**config.mk**
```make
export PLATFORM = asap7
export DESIGN_NAME = ad7606_par_ctrl
export DESIGN_NICKNAME = d
export VERILOG_FILES = /design/src/rtl/ad7606_par_ctrl.sv
export SDC_FILE = /design/constraint.sdc
export NUM_CORES = 1
export LEC_CHECK = 0
export BUFFER_PORTS_ARGS = -buffer_cell BUFx4_ASAP7_75t_R
export CORE_UTILIZATION = 45
export CORNER = BC
export DETAILED_ROUTE_END_ITERATION = 10
export PLACE_DENSITY = 0.66
export SYNTH_ARGS = -nofsm -noshare
export SYNTH_HDL_FRONTEND = slang
export SYNTH_SLANG_ARGS = --single-unit
```
**constraint.sdc**
```tcl
# times in ps, capacitances in fF
create_clock -name clk -period 800 [get_ports clk]
set_input_delay 40 -clock clk [delete_from_list [all_inputs] [get_ports clk]]
set_output_delay 40 -clock clk [all_outputs]
set_load 1 [all_outputs]
```
**src/rtl/ad7606_par_ctrl.sv**
```systemverilog
// ad7606_par_ctrl
// Sequencer for an AD7606 in parallel-read mode. It holds the ADC in reset
// after power-up, then runs conversion frames. A frame is CONVST, a fixed
// settle wait, a wait for BUSY to drop, then CH_NUM RD strobes with CS held low.
// Frames are started by start pulses or run back to back when cont_en is set.
//
// Ports
//   clk, rst             system clock, async active-high reset
//   start, cont_en       frame request pulse / free-running enable
//   os_cfg, range_cfg    OS and RANGE settings, applied only while idle
//   err_clr              clears the sticky error flags
//   ad_data/busy/first   ADC parallel bus and status inputs
//   ad_os/range/reset    ADC static configuration and RESET pins
//   ad_convst/cs/rd      ADC strobes, active low
//   dout, dout_ch        captured sample and its channel (0 = CH1)
//   dout_valid           one-cycle strobe for dout/dout_ch
//   frame_done           one-cycle pulse after a fully read frame
//   ctrl_busy            low only in IDLE
//   err_tmo, err_first   sticky BUSY-timeout / FRSTDATA-mismatch flags
//
// state      | meaning
// -----------+---------------------------------------------------------
// POR        | ad_reset high for T_RST cycles after reset release
// IDLE       | latch OS/RANGE; leave after T_IDLE cycles on a request
// CONV       | convst low for T_CONV cycles
// WAIT1      | T_WAIT cycles before busy is trusted
// WAIT_BUSY  | wait for busy low, give up after T_TMO cycles
// RD_LO      | cs and rd low; sample captured on the last cycle
// RD_HI      | cs low, rd high; next channel or finish
// DONE       | one cycle; frame_done if the frame completed

module ad7606_par_ctrl #(
  parameter int CH_NUM  = 8,
  parameter int T_RST   = 65535,
  parameter int T_IDLE  = 21,
  parameter int T_CONV  = 3,
  parameter int T_WAIT  = 6,
  parameter int T_RD_LO = 4,
  parameter int T_RD_HI = 2,
  parameter int T_TMO   = 4096
) (
  input  logic        clk,
  input  logic        rst,
  input  logic        start,
  input  logic        cont_en,
  input  logic [2:0]  os_cfg,
  input  logic        range_cfg,
  input  logic        err_clr,
  input  logic [15:0] ad_data,
  input  logic        ad_busy,
  input  logic        ad_first,
  output logic [2:0]  ad_os,
  output logic        ad_range,
  output logic        ad_reset,
  output logic        ad_convst,
  output logic        ad_cs,
  output logic        ad_rd,
  output logic [15:0] dout,
  output logic [2:0]  dout_ch,
  output logic        dout_valid,
  output logic        frame_done,
  output logic        ctrl_busy,
  output logic        err_tmo,
  output logic        err_first
);

  function automatic int imax(input int a, input int b);
    return (a > b) ? a : b;
  endfunction

  localparam int CNT_MAX = imax(imax(imax(T_RST, T_TMO), imax(T_IDLE, T_CONV)),
                                imax(T_WAIT, imax(T_RD_LO, T_RD_HI)));
  localparam int CW = $clog2(CNT_MAX + 1);

  typedef enum logic [2:0] {
    S_POR, S_IDLE, S_CONV, S_WAIT1, S_WAIT_BUSY, S_RD_LO, S_RD_HI, S_DONE
  } state_t;

  state_t        st, st_n;
  logic [CW-1:0] cnt;
  logic [2:0]    ch;
  logic          pend;
  logic          idle_ok;
  logic          cap, tmo_set, done_ok, ch_inc, first_bad;

  // The idle counter saturates so a request arriving long after the frame
  // is honoured on the very next cycle.
  assign idle_ok   = (cnt == CW'(T_IDLE - 1));
  assign first_bad = cap && ((ch == 3'd0) ? !ad_first : ad_first);

  always_comb begin
    st_n    = st;
    cap     = 1'b0;
    tmo_set = 1'b0;
    done_ok = 1'b0;
    ch_inc  = 1'b0;
    case (st)
      S_POR:       if (cnt == CW'(T_RST - 1)) st_n = S_IDLE;
      S_IDLE:      if (idle_ok && (cont_en || pend || start)) st_n = S_CONV;
      S_CONV:      if (cnt == CW'(T_CONV - 1)) st_n = S_WAIT1;
      S_WAIT1:     if (cnt == CW'(T_WAIT - 1)) st_n = S_WAIT_BUSY;
      S_WAIT_BUSY: begin
        if (!ad_busy) begin
          st_n = S_RD_LO;
        end else if (cnt == CW'(T_TMO - 1)) begin
          st_n    = S_DONE;
          tmo_set = 1'b1;
        end
      end
      S_RD_LO: begin
        if (cnt == CW'(T_RD_LO - 1)) begin
          st_n = S_RD_HI;
          cap  = 1'b1;
        end
      end
      S_RD_HI: begin
        if (cnt == CW'(T_RD_HI - 1)) begin
          if (ch == 3'(CH_NUM - 1)) begin
            st_n    = S_DONE;
            done_ok = 1'b1;
          end else begin
            st_n   = S_RD_LO;
            ch_inc = 1'b1;
          end
        end
      end
      S_DONE:  st_n = S_IDLE;
      default: st_n = S_POR;
    endcase
  end

  always_ff @(posedge clk or posedge rst) begin
    if (rst) begin
      st   <= S_POR;
      cnt  <= '0;
      ch   <= '0;
      pend <= 1'b0;
    end else begin
      st <= st_n;
      if (st_n != st)
        cnt <= '0;
      else if (!(st == S_IDLE && idle_ok))
        cnt <= cnt + 1'b1;
      if (st == S_WAIT_BUSY && st_n == S_RD_LO)
        ch <= '0;
      else if (ch_inc)
        ch <= ch + 1'b1;
      // A start seen in IDLE is consumed by the IDLE->CONV move; any
      // other start (including several in one frame) leaves one request.
      if (st == S_IDLE && st_n == S_CONV)
        pend <= 1'b0;
      else if (start)
        pend <= 1'b1;
    end
  end

  // ADC pins are registered from the next state so they never glitch on
  // state-decode hazards and still line up with the state they belong to.
  always_ff @(posedge clk or posedge rst) begin
    if (rst) begin
      ad_reset   <= 1'b1;
      ad_convst  <= 1'b1;
      ad_cs      <= 1'b1;
      ad_rd      <= 1'b1;
      ctrl_busy  <= 1'b1;
      ad_os      <= 3'b000;
      ad_range   <= 1'b1;
      dout       <= '0;
      dout_ch    <= '0;
      dout_valid <= 1'b0;
      frame_done <= 1'b0;
      err_tmo    <= 1'b0;
      err_first  <= 1'b0;
    end else begin
      ad_reset   <= (st_n == S_POR);
      ad_convst  <= (st_n != S_CONV);
      ad_cs      <= !(st_n == S_RD_LO || st_n == S_RD_HI);
      ad_rd      <= (st_n != S_RD_LO);
      ctrl_busy  <= (st_n != S_IDLE);
      if (st == S_IDLE) begin
        ad_os    <= os_cfg;
        ad_range <= range_cfg;
      end
      dout_valid <= cap;
      frame_done <= done_ok;
      if (cap) begin
        dout    <= ad_data;
        dout_ch <= ch;
      end
      // Setting takes priority over a simultaneous clear.
      err_tmo   <= tmo_set | (err_tmo & ~err_clr);
      err_first <= first_bad | (err_first & ~err_clr);
    end
  end

endmodule

```
==> results of run 1 <==
## cell type report
class	count	area, sq um
fill	510	38.7
clock inverter	2	0.175
tie	55	2.41
inverter	51	2.23
tap	70	2.04
multi-input combinational	161	17.3
sequential	55	20.8
timing repair buffer	60	6.08
clock buffer	6	0.598
## stage by stage
| stage | total power (uW) | hold slack, ps | worst slack [ps] |
|---|---|---|---|
| floorplan | 356 | 34.1 | 523 |
| global placement | 405 | 38.1 | 414 |
| detailed placement | 406 | 38.5 | 413 |
| CTS | 458 | 1.39 | 407 |
| global route | 472 | 9.19 | 389 |
| finish | 455 | 12.0 | 407 |
## worst min-delay path by stage
stage | from | to | slack, ps | depth (start not counted)
2_1_floorplan | err_clr | err_first | 34 | 1
3_3_place_gp | err_tmo | err_tmo | 38 | 1
3_5_place_dp | err_tmo | err_tmo | 38 | 1
4_1_cts | err_clr | err_first | 1 | 2
5_1_grt | ad_data[14] | dout[14] | 9 | 2
6_report | ad_data[3] | dout[3] | 12 | 2
## power by group
group          total (uW)  leakage (uW)  switching, uW  internal [uW]
combinational         240        0.0185            108            131
clock                53.0      0.000576           34.0           19.0
sequential            162       0.00618           24.3            138
total                 455        0.0252            167            288
## routing by layer
layer  wire length (um)  part of all wire [%]
M7                    0                     0
M6                    0                     0
M5                   30                   4.0
M4                   52                   6.9
M3                  382                    50
M2                  293                    39
## cell families (layout without fill, tap and decap cells)
| family | after synthesis | count (layout) | share of synthesized area (%) |
|---|---|---|---|
| and+or+nand+nor | 87 | 87 | 22.0 |
| buffers and inverters | 66 | 119 | 8.69 |
| AOI/OAI and AO/OA | 65 | 65 | 15.9 |
| DFF | 55 | 55 | 49.9 |
| xor gates and xnor gates | 9 | 9 | 3.45 |
| other | 1 | 55 | 0.105 |
## registers in the layout (all words and copies together), names as in the netlist
name and count:
cnt 16, dout 16, ad_os 3, ch 3
dout_ch 3, st 3, ad_convst 1, ad_cs 1
ad_range 1, ad_rd 1, ad_reset 1, ctrl_busy 1
dout_valid 1, err_first 1, err_tmo 1, frame_done 1
pend 1
## worst register-to-register path: stages (launching register included)
cell	delay, ps
DFFASRHQNx1_ASAP7_75t_R	63
AND4x1_ASAP7_75t_R	34
AND5x1_ASAP7_75t_R	72
NAND2x1_ASAP7_75t_R	75
NAND3x1_ASAP7_75t_R	35
AOI221x1_ASAP7_75t_R	68
AND2x4_ASAP7_75t_R	45
## synthesized netlist by cell type
master                   instances  area [sq um]
DFFASRHQNx1_ASAP7_75t_R         55          20.8
INVx1_ASAP7_75t_R               51          2.23
AO21x1_ASAP7_75t_R              25          2.19
OA21x2_ASAP7_75t_R              25          2.55
OR3x1_ASAP7_75t_R               14          1.22
AND3x1_ASAP7_75t_R              12          1.05
OAI21x1_ASAP7_75t_R             10          1.17
AND4x1_ASAP7_75t_R               9         0.919
OR4x1_ASAP7_75t_R                9         0.919
AND2x4_ASAP7_75t_R               8          1.17
BUFx2_ASAP7_75t_R                8         0.583
NAND2x1_ASAP7_75t_R              8         0.700
AND5x1_ASAP7_75t_R               7         0.816
XOR2x2_ASAP7_75t_R               7          1.12
OR2x2_ASAP7_75t_R                5         0.437
NAND3x1_ASAP7_75t_R              4         0.642
BUFx3_ASAP7_75t_R                3         0.262
BUFx6f_ASAP7_75t_R               3         0.437
NOR2x1_ASAP7_75t_R               3         0.262
AND2x2_ASAP7_75t_R               2         0.175
AND3x2_ASAP7_75t_R               2         0.204
OA211x2_ASAP7_75t_R              2         0.233
XNOR2x2_ASAP7_75t_R              2         0.321
AND5x2_ASAP7_75t_R               1         0.292
AOI221x1_ASAP7_75t_R             1         0.204
BUFx4f_ASAP7_75t_R               1         0.117
NOR3x1_ASAP7_75t_R               1         0.160
OA22x2_ASAP7_75t_R               1         0.146
OAI22x1_ASAP7_75t_R              1         0.146
OR3x2_ASAP7_75t_R                1         0.102
OR4x2_ASAP7_75t_R                1         0.117
TIEHIx1_ASAP7_75t_R              1        0.0437
==> insert_results.sql, run 1 <==
INSERT INTO impl_metrics (metric_group, metric, value, unit) VALUES
('sta', 'report.final.slew_viol_count', '0', ''),
('yosys', 'register_area_share_after_synthesis', '49.9', '%'),
('critical_path', 'start_kind', 'flop', ''),
('cells_and_area', 'layout_commonest_cell', 'BUFx4_ASAP7_75t_R', ''),
('floorplanning', 'die-height', '11.6', 'um'),
('grt', 'globalRoutem2Util', '15.0', '%'),
('yosys', 'post_synth.cell_area_avg', '0.148', 'sq um'),
('placement', 'dp_cells', '451', ''),
('critical_path', 'timing.reg2reg.worst_path_depth', '6', ''),
('sta', 'totalNegativeSetupSlack', '0', 'ps'),
('critical_path', 'regToRegEndpoint', 'cnt[12]', ''),
('critical_path', 'cp_cell_sequence', 'AND4x1 -> AND5x1 -> NAND2x1 -> NAND3x1 -> AOI221x1 -> AND2x4', ''),
('grt', 'grt_max_degree', '56', ''),
('sta', 'fmaxAchievable', '2.54', 'GHz'),
('critical_path', 'critical_path_buf_inv_count', '0', ''),
('grt', 'grt.busiest_layer', 'M3', ''),
('critical_path', 'timing.reg2reg.setup_slack', '407', 'ps'),
('critical_path', 'critical_path_class', 'reg2reg', ''),
('cells_and_area', 'post_layout_nonfiller_instances', '460', ''),
('floorplanning', 'initial_cell_density_of_the_core', '46.3', '%'),
('worst_hold_path', 'worstHoldPathType', 'in2reg', ''),
('yosys', 'synthesis.yosys.warnings', '1', ''),
('grt', 'grt_usage', '6.99', '%'),
('sta', 'final_min_period_over_clock_period', '49.2', '%'),
('clock_tree', 'post_cts.resized_instances', '0', ''),
('grt', 'global_route_wire_length_before_repair', '1260', 'um'),
('cells_and_area', 'diodes', '0', ''),
('critical_path', 'cpMaxStageDelayCell', 'AND5x1_ASAP7_75t_R', ''),
('clock_tree', 'ctsHoldBuffers', '0', ''),
('clock_tree', 'clock_latency_reported_for_the_late_side_of_the_worst_skew_pair', '44', 'ps'),
('critical_path', 'cp-startpoint', 'cnt[4]', ''),
('floorplanning', 'fp-row-count', '35', ''),
('routing', 'route.vias.total', '2847', ''),
('yosys', 'mappedNetlistArea', '41.8', 'sq um'),
('critical_path', 'timing.rr.start', 'cnt[4]', ''),
('sta', 'rsz0062_at_grt', 'no', ''),
('critical_path', 'critical_path.endpoint_type', 'flop', ''),
('floorplanning', 'die-area', '135', 'sq um'),
('sta', 'clock-skew-final', '4.55', 'ps'),
('power_and_ir_drop', 'p_leak', '0.0252', 'uW'),
('run_status', 'status', 'finished, final reports clean', ''),
('yosys', 'synth.distinct_cells', '32', ''),
('clock_tree', 'post-cts-setup-buffers', '0', ''),
('cells_and_area', 'final_layout_size_suffix_gt1_share', '32.1', '%'),
('critical_path', 'timing.critical_path.required', '842', 'ps'),
('critical_path', 'cpPeakStageDelay', '71', 'ps'),
('cells_and_area', 'finish.net_count', '416', ''),
('floorplanning', 'die-width', '11.6', 'um'),
('grt', 'grt_overflow', '0', ''),
('critical_path', 'critical_path_cell_count', '6', ''),
('grt', 'globalRoutem3Util', '15.0', '%'),
('cells_and_area', 'postLayoutCoreUtil', '57.2', '%'),
('clock_tree', 'numCtsBuffers', '5', ''),
('yosys', 'syn-instance-count', '283', ''),
('routing', 'detail_route.drc_violations', '0', ''),
('critical_path', 'timing.critical_path.to', 'cnt[12]', ''),
('sta', 'number_of_hold_violations_in_the_final_report', '0', ''),
('clock_tree', 'cts_max_level', '2', ''),
('power_and_ir_drop', 'worst_ir_drop_vdd', '2.25', 'mV'),
('job', 'drv_cap', '0', ''),
('placement', 'placement.cell_area', '50.8', 'sq um'),
('power_and_ir_drop', 'powerDensity', '8810', 'nW/um^2'),
('sta', 'slew_headroom', '48.3', '%'),
('routing', 'initialDrtViolationCount', '43', ''),
('cells_and_area', 'design_area', '51.6', 'sq um'),
('routing', 'drt-total-wl', '758', 'um'),
('clock_tree', 'clk_root_buffer_cell', 'BUFx2_ASAP7_75t_R', ''),
('critical_path', 'crit_path_max_fanout', '21', ''),
('grt', 'grt_use_m4', '1.92', '%'),
('clock_tree', 'cts_max_path_buffers', '2', ''),
('sta', 'worst_pin_slew', '166', 'ps');
Note: power is estimated with default switching activity, not from simulation.
==> run 2: changes to the inputs <==
clock period = 400 ps   (was 800 ps; I/O delays follow)
==> run 2 against run 1 <==
Worst setup slack worse by 320 ps. Sequential share of layout area is 1.3 points lower. Final area is 3.4% higher. Sequential power is 96% higher. Critical path depth is 2 higher. Via count is 3.1% higher. Wire length is 3.2% higher. First-iteration DRC count is 53% higher. Largest power group unchanged.
==> insert_results.sql, run 2 (synthesized netlist as in run 1, its figures left out) <==
INSERT INTO impl_metrics (metric_group, metric, value, unit) VALUES
('clock_tree', 'post_cts.resized_instances', '0', ''),
('worst_hold_path', 'worstHoldPathType', 'in2reg', ''),
('cells_and_area', 'postLayoutCoreUtil', '59.1', '%'),
('sta', 'totalNegativeSetupSlack', '0', 'ps'),
('sta', 'clock-skew-final', '4.76', 'ps'),
('cells_and_area', 'layout-area-overhead-vs-synth', '27.8', '%'),
('critical_path', 'timing.critical_path.to', 'cnt[4]', ''),
('floorplanning', 'io_pins', '59', ''),
('sta', 'final.min_clock_period', '315', 'ps'),
('placement', 'hpwl_after_detailed_placement', '576', 'um'),
('floorplanning', 'initial_cell_density_of_the_core', '46.3', '%'),
('sta', 'report.final.slew_viol_count', '0', ''),
('sta', 'worst_pin_slew', '193', 'ps'),
('routing', 'initialDrtViolationCount', '66', ''),
('run_status', 'status', 'finished, final reports clean', ''),
('cells_and_area', 'design_area', '53.4', 'sq um'),
('routing', 'drt-total-wl', '782', 'um'),
('critical_path', 'cpPeakStageDelay', '70', 'ps'),
('floorplanning', 'die-area', '135', 'sq um'),
('critical_path', 'critical-path-top-delay-family', 'simple AND/OR/NAND/NOR gates', ''),
('sta', 'setup_viol', '0', ''),
('routing', 'drt.antenna.violating_nets', '0', ''),
('clock_tree', 'clk_root_buffer_cell', 'BUFx2_ASAP7_75t_R', ''),
('sta', 'rsz0062_at_grt', 'no', ''),
('critical_path', 'critical_path_class', 'reg2reg', ''),
('critical_path', 'timing.reg2reg.worst_path_depth', '8', ''),
('placement', 'finalWeightedCongestion', '0.538', ''),
('critical_path', 'timing.rr.start', 'cnt[1]', ''),
('critical_path', 'regToRegEndpoint', 'cnt[4]', ''),
('floorplanning', 'core_area', '90.3', 'sq um'),
('critical_path', 'cp_common_cell', 'BUFx3_ASAP7_75t_R', ''),
('critical_path', 'cp_cell_sequence', 'NOR2x1 -> AND5x1 -> BUFx3 -> NAND2x1 -> NAND3x1 -> AOI221x1 -> BUFx3 -> AND2x4', ''),
('sta', 'slew_headroom', '39.6', '%'),
('critical_path', 'cpMaxStageDelayCell', 'DFFASRHQNx1_ASAP7_75t_R', ''),
('clock_tree', 'post-cts-setup-buffers', '0', ''),
('clock_tree', 'tritoncts_num_sinks', '55', ''),
('floorplanning', 'die-width', '11.6', 'um'),
('worst_hold_path', 'holdPathStages', '3', ''),
('clock_tree', 'ctsHoldBuffers', '20', ''),
('routing', 'detail_route.drc_violations', '0', ''),
('cells_and_area', 'largestRegisters', 'cnt (16), dout (16)', ''),
('cells_and_area', 'layout_commonest_cell', 'BUFx4_ASAP7_75t_R', ''),
('placement', 'placement.io_buffers', '58', ''),
('cells_and_area', 'diodes', '0', ''),
('routing', 'route.vias.total', '2934', ''),
('placement', 'dp_cells', '456', ''),
('cells_and_area', 'finish.net_count', '440', ''),
('clock_tree', 'clock_latency_reported_for_the_late_side_of_the_worst_skew_pair', '44', 'ps'),
('sta', 'final_min_period_over_clock_period', '78.6', '%'),
('routing', 'wl_per_cell', '1.62', 'um'),
('cells_and_area', 'most_frequent_cells_in_the_layout', 'BUFx4_ASAP7_75t_R (58), DFFASRHQNx1_ASAP7_75t_R (55), TIEHIx1_ASAP7_75t_R (55)', ''),
('grt', 'grt_overflow', '0', ''),
('critical_path', 'start_kind', 'flop', ''),
('power_and_ir_drop', 'powerDensity', '17300', 'nW/um^2'),
('placement', 'placement.cell_area', '51.2', 'sq um'),
('clock_tree', 'cts_tree', 'built', ''),
('critical_path', 'critical_path_buf_inv_count', '2', ''),
('clock_tree', 'cts_max_path_buffers', '2', ''),
('critical_path', 'timing.critical_path.required', '443', 'ps'),
('cells_and_area', 'final_layout_size_suffix_gt1_share', '36.0', '%'),
('clock_tree', 'cts_max_level', '2', ''),
('critical_path', 'cp-startpoint', 'cnt[1]', ''),
('routing', 'via_density', '6.06', ''),
('sta', 'fmaxAchievable', '3.18', 'GHz'),
('clock_tree', 'clkSlewWorstSetupHoldPaths', '38', 'ps'),
('critical_path', 'crit_path_max_fanout', '21', ''),
('critical_path', 'worst-endpoint-arrival', '357', 'ps'),
('routing', 'detailedRoute.firstPassIterationCount', '3', ''),
('sta', 'number_of_hold_violations_in_the_final_report', '0', ''),
('floorplanning', 'die-height', '11.6', 'um'),
('grt', 'grt_usage', '7.32', '%'),
('job', 'drv_cap', '0', ''),
('clock_tree', 'numCtsBuffers', '5', ''),
('floorplanning', 'fp-row-count', '35', ''),
('grt', 'global_route_wire_length_before_repair', '1310', 'um'),
('critical_path', 'critical_path.endpoint_type', 'flop', ''),
('critical_path', 'timing.reg2reg.setup_slack', '85', 'ps'),
('power_and_ir_drop', 'worst_ir_drop_vdd', '4.72', 'mV'),
('power_and_ir_drop', 'p_leak', '0.0264', 'uW'),
('cells_and_area', 'post_layout_nonfiller_instances', '484', ''),
('critical_path', 'critical_path_cell_count', '8', ''),
('grt', 'grt_pass1_vias', '2783', ''),
('grt', 'grt_max_degree', '30', '');
==> run 2: changes by cell type in the layout (fill, tap and decap cells not counted), sizes merged <==
cell,delta
BUF,+24
==> run 2: report_power, final <==
part	internal [uW]	switching (uW)
Clock	32.8	68.5
Sequential	276	41.8
Combinational	276	228
==> run 2: metrics by stage <==
| step | total power (uW) | hold slack, ps | setup WS (ps) |
|---|---|---|---|
| finish | 923 | 3.03 | 85.5 |
| CTS | 929 | 2.88 | 93.0 |
| detailed placement | 826 | 32.8 | 97.7 |
| global route | 961 | 0.871 | 82.2 |
| floorplan | 711 | 14.1 | 123 |
| global placement | 822 | 32.6 | 99.0 |
==> run 2: routing by layer <==
layer / up-vias / global-route usage [%] / wire length [um]
M7: - / 0 / 0
M3: 132 / 15.3 / 393
M1: 1153 / - / -
M6: 0 / 0 / 0
M2: 1614 / 16.6 / 305
M4: 35 / 1.92 / 58
M5: 0 / 1.84 / 26
==> run 2: how the worst min path moves through the flow <==
stage	from	end	slack, ps
2_1_floorplan	err_clr	err_first	14
3_3_place_gp	err_clr	err_first	33
3_5_place_dp	err_clr	err_first	33
4_1_cts	ad_data[4]	dout[4]	3
5_1_grt	ad_data[4]	dout[4]	0.9
6_report	ad_data[0]	dout[0]	3
==> run 2: cell type report <==
class,count,area (sq um)
fill,504,36.9
sequential,55,20.8
multi-input combinational,161,17.3
timing repair buffer,84,7.90
tie,55,2.41
inverter,51,2.23
tap,70,2.04
clock buffer,6,0.539
clock inverter,2,0.190
==> run 2: worst min-delay path: stages <==
cell                delay, ps
BUFx2_ASAP7_75t_R          10
BUFx4_ASAP7_75t_R          17
OA21x2_ASAP7_75t_R         16
==> run 3: changes to the inputs <==
ABC_AREA = 1   (was not set)
PLACE_DENSITY = 0.68   (was 0.66)
clock period = 283 ps   (was 400 ps; I/O delays follow)
==> run 3 against run 2 <==
Non-clock buffer count increased by 33. Wire length increased by 6.1%. Final area increased by 15%. Sequential share of layout area decreased by 5.0 points. Fmax increased by 15%. Largest power group unchanged. Worst setup slack got worse by 75 ps. Clock power increased by 32%.
==> insert_results.sql, run 3 <==
INSERT INTO impl_metrics (metric_group, metric, value, unit) VALUES
('run_status', 'status', 'finished, final reports clean', ''),
('floorplanning', 'die-area', '147', 'sq um'),
('critical_path', 'critical_path_class', 'reg2reg', ''),
('critical_path', 'start_kind', 'flop', ''),
('routing', 'via_density', '5.47', ''),
('yosys', 'syn-instance-count', '338', ''),
('sta', 'report.final.slew_viol_count', '0', ''),
('power_and_ir_drop', 'worst_ir_drop_vdd', '8.25', 'mV'),
('sta', 'fmaxAchievable', '3.67', 'GHz'),
('sta', 'final.min_clock_period', '273', 'ps'),
('routing', 'detail_route.drc_violations', '0', ''),
('cells_and_area', 'final_layout_size_suffix_gt1_share', '36.9', '%'),
('sta', 'rsz0062_at_grt', 'no', ''),
('grt', 'grt_overflow', '0', ''),
('worst_hold_path', 'hold_start', 'ad_data[2]', ''),
('routing', 'route.vias.total', '3188', ''),
('clock_tree', 'numCtsBuffers', '5', ''),
('sta', 'setup_viol', '0', ''),
('critical_path', 'cp-startpoint', 'cnt[6]', ''),
('yosys', 'synth_top_flop_cell', 'DFFASRHQNx1_ASAP7_75t_R', ''),
('cells_and_area', 'diodes', '0', ''),
('job', 'drv_cap', '0', ''),
('sta', 'clock-skew-final', '5.48', 'ps'),
('floorplanning', 'die-width', '12.1', 'um'),
('yosys', 'synth_top_cell_area_share', '45.0', '%'),
('floorplanning', 'initial_cell_density_of_the_core', '45.9', '%'),
('placement', 'dp_cells', '527', ''),
('sta', 'slew_headroom', '62.0', '%'),
('yosys', 'mappedNetlistArea', '46.3', 'sq um'),
('grt', 'grt_usage', '7.36', '%'),
('cells_and_area', 'layout.filler_cells', '575', ''),
('critical_path', 'regToRegEndpoint', 'cnt[7]', ''),
('cells_and_area', 'design_area', '61.3', 'sq um'),
('routing', 'detailedRoute.firstPassIterationCount', '3', ''),
('yosys', 'post_synth.cell_area_avg', '0.137', 'sq um'),
('placement', 'placement.cell_area', '56.9', 'sq um'),
('yosys', 'synth_seq_cells', '55', ''),
('yosys', 'synth_async_sr_flop_share', '100', '%'),
('yosys', 'yosysMostFrequentCell', 'INVx1_ASAP7_75t_R', ''),
('yosys', 'register_area_share_after_synthesis', '45.0', '%'),
('sta', 'number_of_hold_violations_in_the_final_report', '0', ''),
('cells_and_area', 'most_frequent_cells_in_the_layout', 'INVx1_ASAP7_75t_R (63), BUFx4_ASAP7_75t_R (58), DFFASRHQNx1_ASAP7_75t_R (55), TIEHIx1_ASAP7_75t_R (55), BUFx2_ASAP7_75t_R (53)', ''),
('floorplanning', 'core_area', '101', 'sq um'),
('floorplanning', 'fp-row-count', '37', ''),
('routing', 'initialDrtViolationCount', '76', ''),
('critical_path', 'crit_path_max_fanout', '16', ''),
('clock_tree', 'clk_root_buffer_cell', 'BUFx2_ASAP7_75t_R', ''),
('cells_and_area', 'seqCellArea', '20.8', 'sq um'),
('floorplanning', 'die-height', '12.1', 'um'),
('power_and_ir_drop', 'p_leak', '0.0308', 'uW'),
('worst_hold_path', 'worstHoldPathType', 'in2reg', ''),
('critical_path', 'timing.rr.start', 'cnt[6]', ''),
('clock_tree', 'post_cts.resized_instances', '0', ''),
('grt', 'grt_max_degree', '25', ''),
('critical_path', 'timing.critical_path.required', '315', 'ps'),
('cells_and_area', 'largestRegisters', 'cnt (16), dout (16)', ''),
('routing', 'wl_per_cell', '1.42', 'um'),
('clock_tree', 'cts_max_path_buffers', '2', ''),
('yosys', 'synth.distinct_cells', '28', ''),
('critical_path', 'timing.reg2reg.worst_path_depth', '12', ''),
('sta', 'final_min_period_over_clock_period', '96.4', '%'),
('grt', 'grt_pass1_vias', '3214', ''),
('clock_tree', 'cts_tree', 'built', ''),
('cells_and_area', 'post_layout_nonfiller_instances', '583', ''),
('sta', 'worst_pin_slew', '122', 'ps'),
('cells_and_area', 'layout-area-overhead-vs-synth', '32.3', '%'),
('yosys', 'synthesis.yosys.warnings', '1', ''),
('sta', 'totalNegativeSetupSlack', '0', 'ps'),
('critical_path', 'timing.reg2reg.setup_slack', '10', 'ps'),
('placement', 'placement.io_buffers', '58', ''),
('clock_tree', 'cts_max_level', '2', ''),
('cells_and_area', 'finish.net_count', '535', ''),
('power_and_ir_drop', 'powerDensity', '21600', 'nW/um^2'),
('critical_path', 'critical_path.endpoint_type', 'flop', ''),
('cells_and_area', 'multiInputGateArea', '21.7', 'sq um'),
('cells_and_area', 'layout_commonest_cell', 'INVx1_ASAP7_75t_R', ''),
('clock_tree', 'tritoncts_num_sinks', '55', ''),
('yosys', 'ys_top_cells_by_count', 'INVx1_ASAP7_75t_R (63), DFFASRHQNx1_ASAP7_75t_R (55), NOR2x1_ASAP7_75t_R (45)', ''),
('placement', 'finalWeightedCongestion', '0.508', ''),
('power_and_ir_drop', 'total_power', '1320', 'uW'),
('worst_hold_path', 'holdPathStages', '4', ''),
('floorplanning', 'io_pins', '59', ''),
('routing', 'drt-total-wl', '830', 'um'),
('critical_path', 'worst-endpoint-arrival', '305', 'ps'),
('routing', 'drt.antenna.violating_nets', '0', ''),
('worst_hold_path', 'min_delay_worst_endpoint', 'dout[2]', ''),
('placement', 'hpwl_after_detailed_placement', '627', 'um'),
('yosys', 'yosys.area.top_type', 'DFFASRHQNx1_ASAP7_75t_R', ''),
('grt', 'global_route_wire_length_before_repair', '1440', 'um'),
('yosys', 'yosys-top-cells-area', 'DFFASRHQNx1_ASAP7_75t_R (45%), NOR2x1_ASAP7_75t_R (8.5%), NAND2x1_ASAP7_75t_R (6.8%)', ''),
('clock_tree', 'clock_latency_reported_for_the_late_side_of_the_worst_skew_pair', '46', 'ps'),
('clock_tree', 'clkSlewWorstSetupHoldPaths', '40', 'ps');
run 3: cell types whose count changed after synthesis, moves of 6 or more:
cell                 before  now
OR4x1_ASAP7_75t_R         9    3
NOR2x2_ASAP7_75t_R        0   13
AND5x1_ASAP7_75t_R        7    0
AND2x2_ASAP7_75t_R        2   26
OR3x1_ASAP7_75t_R        14    0
NAND2x1_ASAP7_75t_R       8   36
AND3x1_ASAP7_75t_R       12    4
NOR2x1_ASAP7_75t_R        3   45
OA21x2_ASAP7_75t_R       25    5
AOI21x1_ASAP7_75t_R       0   10
AND4x1_ASAP7_75t_R        9    1
INVx1_ASAP7_75t_R        51   63
AND2x4_ASAP7_75t_R        8    0
run 3: critical path: stages, from the launching register on:
cell and delay (ps):
DFFASRHQNx1_ASAP7_75t_R 63, NAND2x1_ASAP7_75t_R 23, NOR2x1_ASAP7_75t_R 18, NAND2x1_ASAP7_75t_R 25, NOR2x2_ASAP7_75t_R 15, NAND2x2_ASAP7_75t_R 15, INVx2_ASAP7_75t_R 11, NOR2x1_ASAP7_75t_R 10
NAND2x1_ASAP7_75t_R 11, OAI21x1_ASAP7_75t_R 13, OAI21x1_ASAP7_75t_R 11, BUFx6f_ASAP7_75t_R 24, NOR2x2_ASAP7_75t_R 10
run 3: cell families after synthesis:
group           Yosys count  synth area share (%)
simple gates            145                  31.5
buf+inv                  73                  8.06
flops                    55                  45.0
compound gates           54                  11.9
xor+xnor                 10                  3.46
other cells               1                0.0945
run 3: timing repair:
item	in CTS	in global routing
setup buffers	0	0
hold endpoints to repair	31	0
hold buffers	48	0
run 3: how the worst max path moves through the flow:
| stage | end | cells past startpoint |
|---|---|---|
| after detailed placement | cnt[12] | 12 |
| final | cnt[7] | 12 |
| after global routing | cnt[2] | 12 |
| after floorplan | cnt[0] | 12 |
| after CTS | cnt[7] | 12 |
| after global placement | dout[13] | 8 |
run 3: routing by layer:
layer  up-vias  wire length (um)  track usage, %
M2        1712               304            15.3
M6           0                 0               0
M5           0                42            2.58
M7           -                 0               0
M3         124               438            16.1
M4          47                45            1.91
M1        1305                 -               -
run 3: area by class of cell:
cell class                 count  area share (%)
multi-input combinational    209            35.4
sequential                    55            34.0
timing repair buffer         117            17.0
inverter                      65            4.71
tie                           55            3.93
tap                           74            3.52
clock inverter                 3           0.785
clock buffer                   5           0.595
run 3: report_power, final:
part / internal, uW / switching, uW
clock: 33.2 / 100
sequential: 368 / 56.2
combinational: 358 / 407
run 3: through the flow:
stage          setup WS, ps  hold slack [ps]  utilization (%)
2_1_floorplan          20.5             9.04                -
3_3_place_gp           23.3             27.5             56.4
3_5_place_dp           19.4             27.3             56.4
4_1_cts                13.4             4.34             60.7
5_1_grt                3.35             1.83             60.7
6_report               10.3             4.79             60.7
